### config.mk
export PLATFORM = ihp-sg13g2
export DESIGN_NAME = pin_sched_flat
export DESIGN_NICKNAME = d
export VERILOG_FILES = /design/src/rtl/pin_sched_if.sv /design/src/rtl/pin_sched.sv /design/src/flat_wrapper.sv
export SDC_FILE = /design/constraint.sdc
export NUM_CORES = 1
export LEC_CHECK = 0
export BUFFER_PORTS_ARGS = -buffer_cell sg13g2_buf_2
export CORE_ASPECT_RATIO = 0.6
export CORE_MARGIN = 18
export CORE_UTILIZATION = 35
export DETAILED_ROUTE_END_ITERATION = 10
export PLACE_DENSITY = 0.56
export SYNTH_ARGS = -nofsm -noshare
export SYNTH_HDL_FRONTEND = slang
export SYNTH_SLANG_ARGS = --single-unit
### constraint.sdc
create_clock -name clk -period 3.5 [get_ports clk]
set_clock_uncertainty 0.15 [all_clocks]
set_input_delay 0.525 -clock clk [delete_from_list [all_inputs] [get_ports clk]]
set_output_delay 0.525 -clock clk [all_outputs]
set_load 0.1 [all_outputs]
### src/rtl/pin_sched_if.sv
// Requester-side bundle for pin_sched: per-requester request, compressed data, pin mask and grant ack.
// IO_PINS falls back to 16 when the codebase-wide macro has not been defined earlier in the build.
`ifndef IO_PINS
`define IO_PINS 16
`endif

interface pin_sched_if #(
  parameter int NREQ = 4,
  parameter int PINS = `IO_PINS
);
  logic [NREQ-1:0]      req;
  logic [NREQ*PINS-1:0] data;
  logic [NREQ*PINS-1:0] mask;
  logic [NREQ-1:0]      ack;

  modport master (output req, data, mask, input ack);
  modport slave  (input req, data, mask, output ack);
endinterface

### src/rtl/pin_sched.sv
// pin_sched: round-robin share of one pin_decompress among NREQ requesters, merged into a held pin register.
// PIN_SCHED_PIPE_EN adds a grant register stage (pins_out/upd_* latency 2 instead of 1); ack stays combinational.
`ifndef IO_PINS
`define IO_PINS 16
`endif

module pin_decompress #(
  parameter int PINS = `IO_PINS
) (
  input  logic [PINS-1:0] i_data,
  input  logic [PINS-1:0] i_mask,
  output logic [PINS-1:0] o_exp
);
  localparam int IW = $clog2(PINS);

  logic [IW-1:0] w_idx;

  // Compressed bit k lands on the k-th set mask bit counting from pin 0.
  always_comb begin
    o_exp = '0;
    w_idx = '0;
    for (int j = 0; j < PINS; j++) begin
      if (i_mask[j]) begin
        o_exp[j] = i_data[w_idx];
        w_idx    = w_idx + IW'(1);
      end
    end
  end
endmodule

module pin_sched #(
  parameter  int NREQ = 4,
  localparam int IDW  = (NREQ > 1) ? $clog2(NREQ) : 1
) (
  input  logic                clk,
  input  logic                rst_n,
  pin_sched_if.slave          io_bus,
  output logic [`IO_PINS-1:0] o_pins_out,
  output logic                o_upd_valid,
  output logic [IDW-1:0]      o_upd_id
);
  localparam int PINS = `IO_PINS;
  localparam int CW   = IDW + 1;

  logic [IDW-1:0]  r_ptr;
  logic [CW-1:0]   w_cand;
  logic            w_gnt_vld;
  logic [IDW-1:0]  w_gnt_id;
  logic [PINS-1:0] w_win_dat;
  logic [PINS-1:0] w_win_msk;

  logic            w_upd_vld;
  logic [PINS-1:0] w_upd_dat;
  logic [PINS-1:0] w_upd_msk;
  logic [IDW-1:0]  w_upd_id;
  logic [PINS-1:0] w_exp;

  logic [PINS-1:0] r_pins;
  logic            r_upd_vld;
  logic [IDW-1:0]  r_upd_id;

  // Walk from the farthest candidate back to ptr so the nearest requester is the last one assigned.
  always_comb begin
    w_gnt_vld = 1'b0;
    w_gnt_id  = '0;
    w_cand    = '0;
    for (int off = NREQ - 1; off >= 0; off--) begin
      w_cand = {1'b0, r_ptr} + CW'(off);
      if (w_cand >= CW'(NREQ)) begin
        w_cand = w_cand - CW'(NREQ);
      end
      if (io_bus.req[w_cand[IDW-1:0]]) begin
        w_gnt_vld = 1'b1;
        w_gnt_id  = w_cand[IDW-1:0];
      end
    end
  end

  always_comb begin
    io_bus.ack = '0;
    if (w_gnt_vld && rst_n) begin
      io_bus.ack[w_gnt_id] = 1'b1;
    end
  end

  assign w_win_dat = io_bus.data[int'(w_gnt_id)*PINS +: PINS];
  assign w_win_msk = io_bus.mask[int'(w_gnt_id)*PINS +: PINS];

  always_ff @(posedge clk or negedge rst_n) begin
    if (!rst_n) begin
      r_ptr <= '0;
    end else if (w_gnt_vld) begin
      r_ptr <= (w_gnt_id == IDW'(NREQ - 1)) ? '0 : w_gnt_id + IDW'(1);
    end
  end

`ifdef PIN_SCHED_PIPE_EN
  logic            r_pipe_vld;
  logic [PINS-1:0] r_pipe_dat;
  logic [PINS-1:0] r_pipe_msk;
  logic [IDW-1:0]  r_pipe_id;

  // Grant stage: the winner is frozen here so decompress starts from a register.
  always_ff @(posedge clk or negedge rst_n) begin
    if (!rst_n) begin
      r_pipe_vld <= 1'b0;
      r_pipe_dat <= '0;
      r_pipe_msk <= '0;
      r_pipe_id  <= '0;
    end else begin
      r_pipe_vld <= w_gnt_vld;
      if (w_gnt_vld) begin
        r_pipe_dat <= w_win_dat;
        r_pipe_msk <= w_win_msk;
        r_pipe_id  <= w_gnt_id;
      end
    end
  end

  assign w_upd_vld = r_pipe_vld;
  assign w_upd_dat = r_pipe_dat;
  assign w_upd_msk = r_pipe_msk;
  assign w_upd_id  = r_pipe_id;
`else
  assign w_upd_vld = w_gnt_vld;
  assign w_upd_dat = w_win_dat;
  assign w_upd_msk = w_win_msk;
  assign w_upd_id  = w_gnt_id;
`endif

  pin_decompress #(.PINS(PINS)) u_decomp (
    .i_data (w_upd_dat),
    .i_mask (w_upd_msk),
    .o_exp  (w_exp)
  );

  // Unmasked pins hold; an empty mask still reports an update.
  always_ff @(posedge clk or negedge rst_n) begin
    if (!rst_n) begin
      r_pins    <= '0;
      r_upd_vld <= 1'b0;
      r_upd_id  <= '0;
    end else begin
      r_upd_vld <= w_upd_vld;
      if (w_upd_vld) begin
        r_pins   <= (r_pins & ~w_upd_msk) | w_exp;
        r_upd_id <= w_upd_id;
      end
    end
  end

  assign o_pins_out  = r_pins;
  assign o_upd_valid = r_upd_vld;
  assign o_upd_id    = r_upd_id;
endmodule

### src/flat_wrapper.sv
// flat-port wrapper written by rule: the top's interface ports become plain ports
module pin_sched_flat 
#(
  parameter  int NREQ = 4,
  localparam int IDW  = (NREQ > 1) ? $clog2(NREQ) : 1
)
  (clk, rst_n, o_pins_out, o_upd_valid, o_upd_id, io_bus_req, io_bus_data, io_bus_mask, io_bus_ack);
  pin_sched_if #(.NREQ(NREQ), .PINS((`IO_PINS))) io_bus_i ();
  input  logic clk;
  input  logic rst_n;
  output logic [`IO_PINS-1:0] o_pins_out;
  output logic o_upd_valid;
  output logic [IDW-1:0] o_upd_id;
  input wire logic [$bits(io_bus_i.req)-1:0] io_bus_req;
  input wire logic [$bits(io_bus_i.data)-1:0] io_bus_data;
  input wire logic [$bits(io_bus_i.mask)-1:0] io_bus_mask;
  output wire logic [$bits(io_bus_i.ack)-1:0] io_bus_ack;
  assign io_bus_i.req = io_bus_req;
  assign io_bus_i.data = io_bus_data;
  assign io_bus_i.mask = io_bus_mask;
  assign io_bus_ack = io_bus_i.ack;
  pin_sched #(.NREQ(NREQ)) u_core (.clk(clk), .rst_n(rst_n), .io_bus(io_bus_i), .o_pins_out(o_pins_out), .o_upd_valid(o_upd_valid), .o_upd_id(o_upd_id));
endmodule
* Word level (Yosys, flattened, before mapping)
Index checks and enable logic that the tools add are counted.
** Word-level totals
- Flip-flop bits (word level) :: 21
- Input bits :: 134
- Output and inout port bits :: 23
- Logic and storage cells :: 144
** Operators by class
- Reductions and logical operators :: 2
- $lt $le $gt $ge :: 25
- $add $sub $neg :: 22
- Eq/ne operators :: 1
- Shifts and indexed selects :: 2
- Bitwise operators :: 3
- Mux-type cells :: 85
** Operators by type and width (number)
- $shiftx A64 B7 Y16 :: 2
- $lt A4 B5 Y1 const B :: 14
- $bmux W1 S4 :: 15
- $mux W4 :: 15
- $add A4 B1 Y4 const B :: 14
- $mux W1 :: 41
- $mux W2 :: 9
- $and A16 B16 Y16 :: 1
- $not A16 Y16 :: 1
- $or A16 B16 Y16 :: 1
- $lt A2 B3 Y1 const B :: 5
- $ge A3 B3 Y1 const B :: 3
- $bmux W1 S2 :: 4
- $sub A2 B1 Y2 const B :: 4
- $add A2 B2 Y3 const B :: 2
- $lt A1 B5 Y1 const B :: 1
- $add A2 B1 Y3 const B :: 1
- $ge A2 B3 Y1 const B :: 1
- $add A2 B1 Y2 const B :: 1
- $demux W1 S2 :: 1
- $eq A2 B2 Y1 const B :: 1
- $ge A2 B1 Y1 const B :: 1
- $logic_and A1 B1 Y1 :: 2

* Logic depth before layout (Yosys ltp)
Gate-level depths: netlist of run 1.
- Word-level depth :: 43
- Gate-level depth with buffers :: 24
- Depth with buffers taken out :: 17

* By module
Synthesis of run 1 repeated with hierarchy kept, for this count alone.
** Unflattened totals
- Cell total of the unflattened synthesis :: 647
- Area, all modules :: 8697.7 µm²
** By module, submodules not included
- pin_decompress :: times used 1, cells an instance 491, seq. area each 0.0 µm², area an instance 5502.6 µm²
- pin_sched :: times used 1, cells an instance 156, seq. area each 1028.8 µm², area an instance 3195.2 µm²

* Worst setup path after synthesis of run 1
Ideal clock, no wire load.
- Kind :: input-to-reg
- Start :: input io_bus_req[2]
- End :: register u_core.r_pins[15] (netlist: u_core.o_pins_out[15])
- Arrival :: 3.513 ns
- Path buffers :: 3
- Library setup time :: 0.124 ns
- Setup slack :: -0.287 ns
- Stages :: 20
- Required time :: 3.226 ns
- Cells stage by stage :: nor2b_1 > a21o_1 > a221oi_1 > buf_4 > mux4_1 > buf_2 > xnor2_1 > xor2_1 > mux2_1 > nor2_1 > buf_2 > mux2_1 > or4_1 > mux2_1 > nor3_1 > xnor2_1 > mux2_1 > mux2_1 > and4_1 > or4_1
** Between the ends
- Word-level cells in the longest chain between the ends :: 40
- Elaborated cells on any way between the ends :: 53
- Those cells by class :: add/sub: 14; shift: 2; mux: 34; bitwise: 3
** Ends and longest elaborated chain
- from (decl) :: line flat_wrapper.sv:14 : input wire logic [$bits(io_bus_i.req)-1:0] io_bus_req;
- $bmux W1 S2 :: line pin_sched.sv:72 : if (io_bus.req[w_cand[IDW-1:0]]) begin
- $mux W1 (implied by the code) :: line pin_sched.sv:72
- $mux W2 (4 in a row) :: line pin_sched.sv:72
- $shiftx A64 B7 Y16 :: line pin_sched.sv:87 : assign w_win_msk = io_bus.mask[int'(w_gnt_id)*PINS +: PINS];
- $mux W1 :: line pin_sched.sv:23 : if (i_mask[j]) begin
- $add A4 B1 Y4 :: line pin_sched.sv:25 : w_idx = w_idx + IW'(1);
- $mux W4 :: line pin_sched.sv:23
- $add A4 B1 Y4 :: line pin_sched.sv:25
- (+21 left out)
- $add A4 B1 Y4 :: line pin_sched.sv:25
- $mux W4 :: line pin_sched.sv:23
- $add A4 B1 Y4 :: line pin_sched.sv:25
- $mux W4 :: line pin_sched.sv:23
- $bmux W1 S4 :: line pin_sched.sv:24 : o_exp[j] = i_data[w_idx];
- $mux W1 (implied by the code) :: line pin_sched.sv:24
- $mux W1 :: line pin_sched.sv:23
- $or A16 B16 Y16 :: line pin_sched.sv:146 : r_pins <= (r_pins & ~w_upd_msk) | w_exp;
- to (signal assigned) :: line pin_sched.sv:146
- to (decl) :: line pin_sched.sv:58 : logic [PINS-1:0] r_pins;
Parallel ways exist; a longest one is shown, timed or not. The select of a mux whose other input is x is not followed.
A chain may end at the register's enable or synchronous reset.

* Final worst setup path of run 1
Same ends and word-level chain as after synthesis.

==> results of run 1 <==
-- state kept, by name (all words and copies together), names as in the netlist --
signal              cells
u_core.o_pins_out      16
u_core.o_upd_id         2
u_core.o_upd_valid      1
u_core.r_ptr            2
-- routing by layer --
metal   part of all wire  track usage  up-vias
Metal5           0.00030            0        -
Metal4             0.032     0.000839        4
Metal3              0.51        0.179      148
Metal2              0.46        0.192     2640
Metal1                 -            -     2902
-- cell usage after synthesis --
library cell,n
nand3_1,17
xnor2_1,30
nand2b_1,13
nor3_1,21
mux2_2,1
xor2_1,7
and2_1,14
and3_1,4
a21oi_1,25
a21o_1,10
or4_1,4
mux2_1,52
nand4_1,5
nor2b_1,10
and4_1,1
or3_1,4
or2_1,4
buf_2,19
nand2_1,52
a21oi_2,1
a22oi_1,12
dfrbpq_1,21
nand2_2,2
mux4_1,61
nor4_1,11
o21ai_1,39
nor2_1,44
buf_1,40
buf_4,7
inv_1,41
a221oi_1,10
buf_8,1
-- logic make-up (layout without fill, tap and decap cells) --
group                  after synthesis  in the layout  share of synthesized area
AND/OR/NAND/NOR                    206            206                      0.211
buffers and inverters              108            464                     0.0960
multiplexers                       114            114                      0.389
flip-flops                          21             21                      0.122
AO/OA/AOI/OAI                       97             97                      0.118
XOR/XNOR                            37             37                     0.0636
-- stage by stage --
step	instances	area, um^2	worst slack, ps	hold WS [ps]
6_report	939	12000	-185	138
5_1_grt	939	12000	-411	173
4_1_cts	918	11600	-124	143
3_5_place_dp	883	11100	-421	135
3_3_place_gp	883	11100	-399	130
2_1_floorplan	583	8500	-189	185
-- path summary, 6_finish.rpt --
kind	end	cells past startpoint
setup / recovery	u_core.o_pins_out[15]	25
hold reg to reg	u_core.o_pins_out[3]	2
min in group asynchronous	u_core.o_upd_id[0]	1
setup reg to reg	u_core.o_pins_out[15]	24
hold / removal	u_core.o_pins_out[3]	2
max in group asynchronous	u_core.o_pins_out[12]	3
-- area by class of cell --
type,count,area (um^2),area share
clock buffers,5,118,0.00984
clock inverters,3,16.3,0.00136
inverters,41,230,0.0192
multi-input cells,454,6740,0.562
flip-flops and latches,21,1030,0.0858
repair buffers,415,3860,0.322
-- what timing repair did --
item / in CTS / in global routing
pin swaps: 28 / 36
endpoints found under the setup margin: 8 / 8
setup buffers: 27 / 24
resized for setup: 29 / 38
-- worst max-delay path, cell delays in order --
cell and delay [ps]:
buf_16 60, nor2b_1 70, a21o_1 110, a221oi_1 200, buf_8 150, buf_2 90, mux4_1 180, buf_2 120
nor2_1 60, buf_1 80, buf_1 80, a221oi_1 170, o21ai_1 110, a21o_1 160, nor3_2 110, nor3_2 70
o21ai_1 160, xnor2_1 160, buf_2 140, buf_8 90, nor2b_1 170, a22oi_1 100, a221oi_1 210, a21o_1 120
or4_1 80
==> out/metrics.yaml, run 1 <==
timing:
  hold_viol: 0
  period_share: 1.05
  maxSlewHeadroom: 0.884
  finalMaxSlewViolations: 0
  min_period_ps: 3680
  layout_setup_ws_ps: -185
  worst_slew_pin_slew_ps: 291
  drv_fanout: 0
  setup_viol: 7
  rsz0062_at_grt: "yes"
  fin_setup_tns_ps: -867
  fmaxAchievable_ghz: 0.271
cells_and_area:
  syn_to_final_growth_pct: 41.9
  layout_commonest_cell: "buf_2"
  drive_gt1_frac: 0.295
  n_antenna_cell: 0
  nNetsFinal: 1072
  num-fill-cells: 1382
  layout_common_cells: "buf_2 (213), buf_1 (172), mux4_1 (61), mux2_1 (51), nand2_1 (50)"
  post-route-util: 0.511
run_status:
  violations: "setup timing"
  status: "finished, violations left"
routing:
  antenna_left: 0
  drt_iter0_markers: 306
  avgRoutedWirePerCell_um: 28.9
  drt-metal2-wl_um: 12400
  wl_metal4_um: 866
  firstDrtPassIters: 5
  metal3_length_um: 13800
  routed_wirelength_um: 27100
  drcViolationCount: 0
  vias: 5694
  viasPerCell: 6.06
logic_synthesis:
  syn_nets: 717
  synth_top_area_frac: 0.275
  yosys-top-cells-area: "mux4_1 (28%), dfrbpq_1 (12%), mux2_1 (11%)"
  syn_area_mm2: 0.00845
  synth_seq_cells: 21
  ys_warn_count: 1
  yosysTopAreaCell: "mux4_1"
  ys_seq_area_frac: 0.122
  synth_area_per_cell_um2: 14.5
  synth_cell_type_count: 32
  syn_inst: 583
floorplan:
  die_area_mm2: 0.0370
  initial_core_util: 0.360
  core_mm2: 0.0235
  n_tap_cell: 0
  io_pins: 157
  rows: 31
  die_y_um: 156
  die_w_um: 237
critical_path:
  crit_path_end_kind: "register"
  regToRegStartpoint: "u_core.r_ptr[0]"
  critPathLaunchType: "primary input"
  regToRegSetupSlack_ps: 70
  cp_data_required_time_ps: 3380
  worstSetupPathType: "primary input to register"
  crit_start: "io_bus_req[2]"
  worst-path-max-fanout: 8
  cp.arrival_ps: 3570
global_route:
  grt_max_degree: 9
  overflow: 0
  grtUsageTotal: 0.0929
  grt_antenna_before_repair: 0
  first_global_vias: 6082
  grt_pass1_wl_um: 40600
clock_tree:
  cts_tree: "done"
  numCtsBuffers: 5
  ctsHtreeMaxLevel: 2
  cts.sink_count: 21
  clk_latency_ps: 140
  path_clk_slew_ps: 30
  cts-root-buf: "buf_8"
  clockBufferDepth: 2
  ctsHoldBuffers: 0
run:
  cap_violations: 0
worst_hold_path:
  worstHoldStart: "u_core.o_pins_out[3]"
  hp-class: "register to register"
place:
  hpwl_um: 22700
  portBuffers: 156
  finalWeightedCongestion: 0.563
Power of run 1 is not shown: default switching activity piles up to over one toggle a cycle in this logic, so the estimate is an artifact.
==> run 2: changes to the inputs <==
Settings changed: CTS_BUF_LIST set to sg13g2_buf_2, PLACE_DENSITY 0.56 to 0.54.
Clock period 3.5 ns to 3.45 ns, I/O delays scaled along.
==> run 2 against run 1 <==
The flow still finishes with violations (setup timing). Register-to-register slack worse by 240 ps. Sequential share of layout area about the same. Non-clock buffer count up 24. Worst hold slack better by 12 ps. Die area unchanged. Flip-flop and latch count unchanged. Critical path depth unchanged. First-iteration DRC count down 12%. Worst setup slack worse by 180 ps. Wire length up 8.0%. Via count up 2.7%. Core utilization up 0.13 points. Critical path type unchanged.
==> out/metrics.yaml, run 2 (same netlist as run 1, synthesis figures left out) <==
cells_and_area:
  n_antenna_cell: 0
  syn_to_final_growth_pct: 42.3
  layout_common_cells: "buf_1 (215), buf_2 (208), mux4_1 (61), mux2_1 (51), nand2_1 (50)"
  drive_gt1_frac: 0.271
  layout_commonest_cell: "buf_1"
  nNetsFinal: 1096
  num-fill-cells: 1412
  largest_reg_flops: 16
critical_path:
  regToRegStartpoint: "u_core.r_ptr[0]"
  crit_start: "io_bus_req[2]"
  worstSetupPathType: "primary input to register"
  critPathLaunchType: "primary input"
  cp_data_required_time_ps: 3400
  worst-path-max-fanout: 6
  cp.arrival_ps: 3760
  crit_path_end_kind: "register"
clock_tree:
  clockBufferDepth: 2
  ctsHoldBuffers: 0
  clk_latency_ps: 190
  path_clk_slew_ps: 90
  cts-root-buf: "buf_2"
  numCtsBuffers: 5
  ctsHtreeMaxLevel: 2
  cts.sink_count: 21
  cts_tree: "done"
place:
  portBuffers: 156
  hpwl_um: 24100
  finalWeightedCongestion: 0.568
global_route:
  top_usage_layer: "Metal2"
  grt_antenna_before_repair: 0
  grt_max_degree: 9
  overflow: 0
  grt_pass1_wl_um: 43200
  use_metal2: 0.212
  metal4_usage: 0.00192
  use_metal3: 0.190
  grtUsageTotal: 0.100
  first_global_vias: 6070
timing:
  period_share: 1.10
  fmaxAchievable_ghz: 0.262
  finalMaxSlewViolations: 0
  worst_slew_pin_slew_ps: 396
  hold_viol: 0
  rsz0062_at_grt: "yes"
  drv_fanout: 0
  maxSlewHeadroom: 0.842
  setup_viol: 8
  holdWs_ps: 150
  layout_setup_ws_ps: -362
  min_period_ps: 3810
run_status:
  violations: "setup timing"
  status: "finished, violations left"
routing:
  drt_iter0_markers: 270
  firstDrtPassIters: 4
  vias: 5847
  viasPerCell: 6.07
  routed_wirelength_um: 29300
  antenna_left: 0
  avgRoutedWirePerCell_um: 30.4
  drcViolationCount: 0
floorplan:
  io_pins: 157
  die_w_um: 237
  die_y_um: 156
  core_mm2: 0.0235
  die_area_mm2: 0.0370
  initial_core_util: 0.360
  rows: 31
  n_tap_cell: 0
worst_hold_path:
  hp-class: "register to register"
  worstHoldStart: "u_core.o_pins_out[3]"
run:
  cap_violations: 0
==> run 2: cell types whose count changed in the layout (fill, tap and decap cells not counted) <==
cell     before  now
buf_1       172  215
buf_8        28   12
buf_2       213  208
a21oi_1      23   20
a21oi_2       3    6
buf_16        1    4
nor2_1       36   39
nor2_2        8    5
nor2b_1      10    8
nor2b_2       0    2
buf_4         6    5
nor3_1       14   13
nor3_2        7    8
==> run 2: metal layers <==
| metal | vias up | routed length (um) | share of wire |
|---|---|---|---|
| Metal5 | - | 67 | 0.0023 |
| Metal4 | 9 | 756 | 0.026 |
| Metal3 | 151 | 14800 | 0.51 |
| Metal2 | 2739 | 13600 | 0.46 |
| Metal1 | 2948 | - | - |
==> run 2: area by class of cell <==
type,instances,area (um^2),area share
Clock buffer,5,45.4,0.00377
Clock inverter,3,16.3,0.00136
Inverter,41,230,0.0192
Multi-Input combinational cell,454,6760,0.562
Sequential cell,21,1030,0.0856
Timing Repair Buffer,439,3940,0.328
==> run 2: repair_timing <==
action,in CTS,in global routing
pin swaps,27,38
gates resized for setup,26,51
endpoints found under the setup margin,6,9
gates cloned,0,0
setup buffers,61,31
==> run 2: through the flow <==
stage | instance area (um^2) | worst slack [ps] | cells | TNS (ps) | utilization
after floorplan | 8500 | -231 | 583 | -914 | -
after global placement | 10900 | -418 | 876 | -2080 | 0.466
after detailed placement | 10900 | -600 | 876 | -2810 | 0.466
after CTS | 11600 | -136 | 943 | -628 | 0.496
after global routing | 12000 | -499 | 963 | -2610 | 0.512
final | 12000 | -362 | 963 | -1530 | 0.512
==> run 2: worst paths after layout <==
path                       cells after the start               endpoint  slack [ps]
min in group asynchronous                      1  u_core.o_pins_out[12]         400
setup / recovery                              25  u_core.o_pins_out[15]        -360
hold reg to reg                                2   u_core.o_pins_out[3]         150
setup reg to reg                              24  u_core.o_pins_out[15]        -170
hold / removal                                 2   u_core.o_pins_out[3]         150
max in group asynchronous                      2   u_core.o_pins_out[0]        2420
==> run 2: worst max-delay path, cell delays in order <==
cell and delay, ps:
buf_16 60, nor2b_2 80, a21o_1 120, a221oi_1 150
buf_4 180, buf_16 100, mux4_1 150, xnor2_1 180
xor2_1 230, buf_2 130, mux2_1 160, buf_1 90
nor2_2 50, buf_2 90, mux2_1 160, or4_1 250
a21oi_2 90, a22oi_1 80, buf_2 120, xnor2_1 150
buf_1 120, mux2_1 160, mux2_1 120, and4_1 90
or4_1 150
Power of run 2 is left out for the same reason.
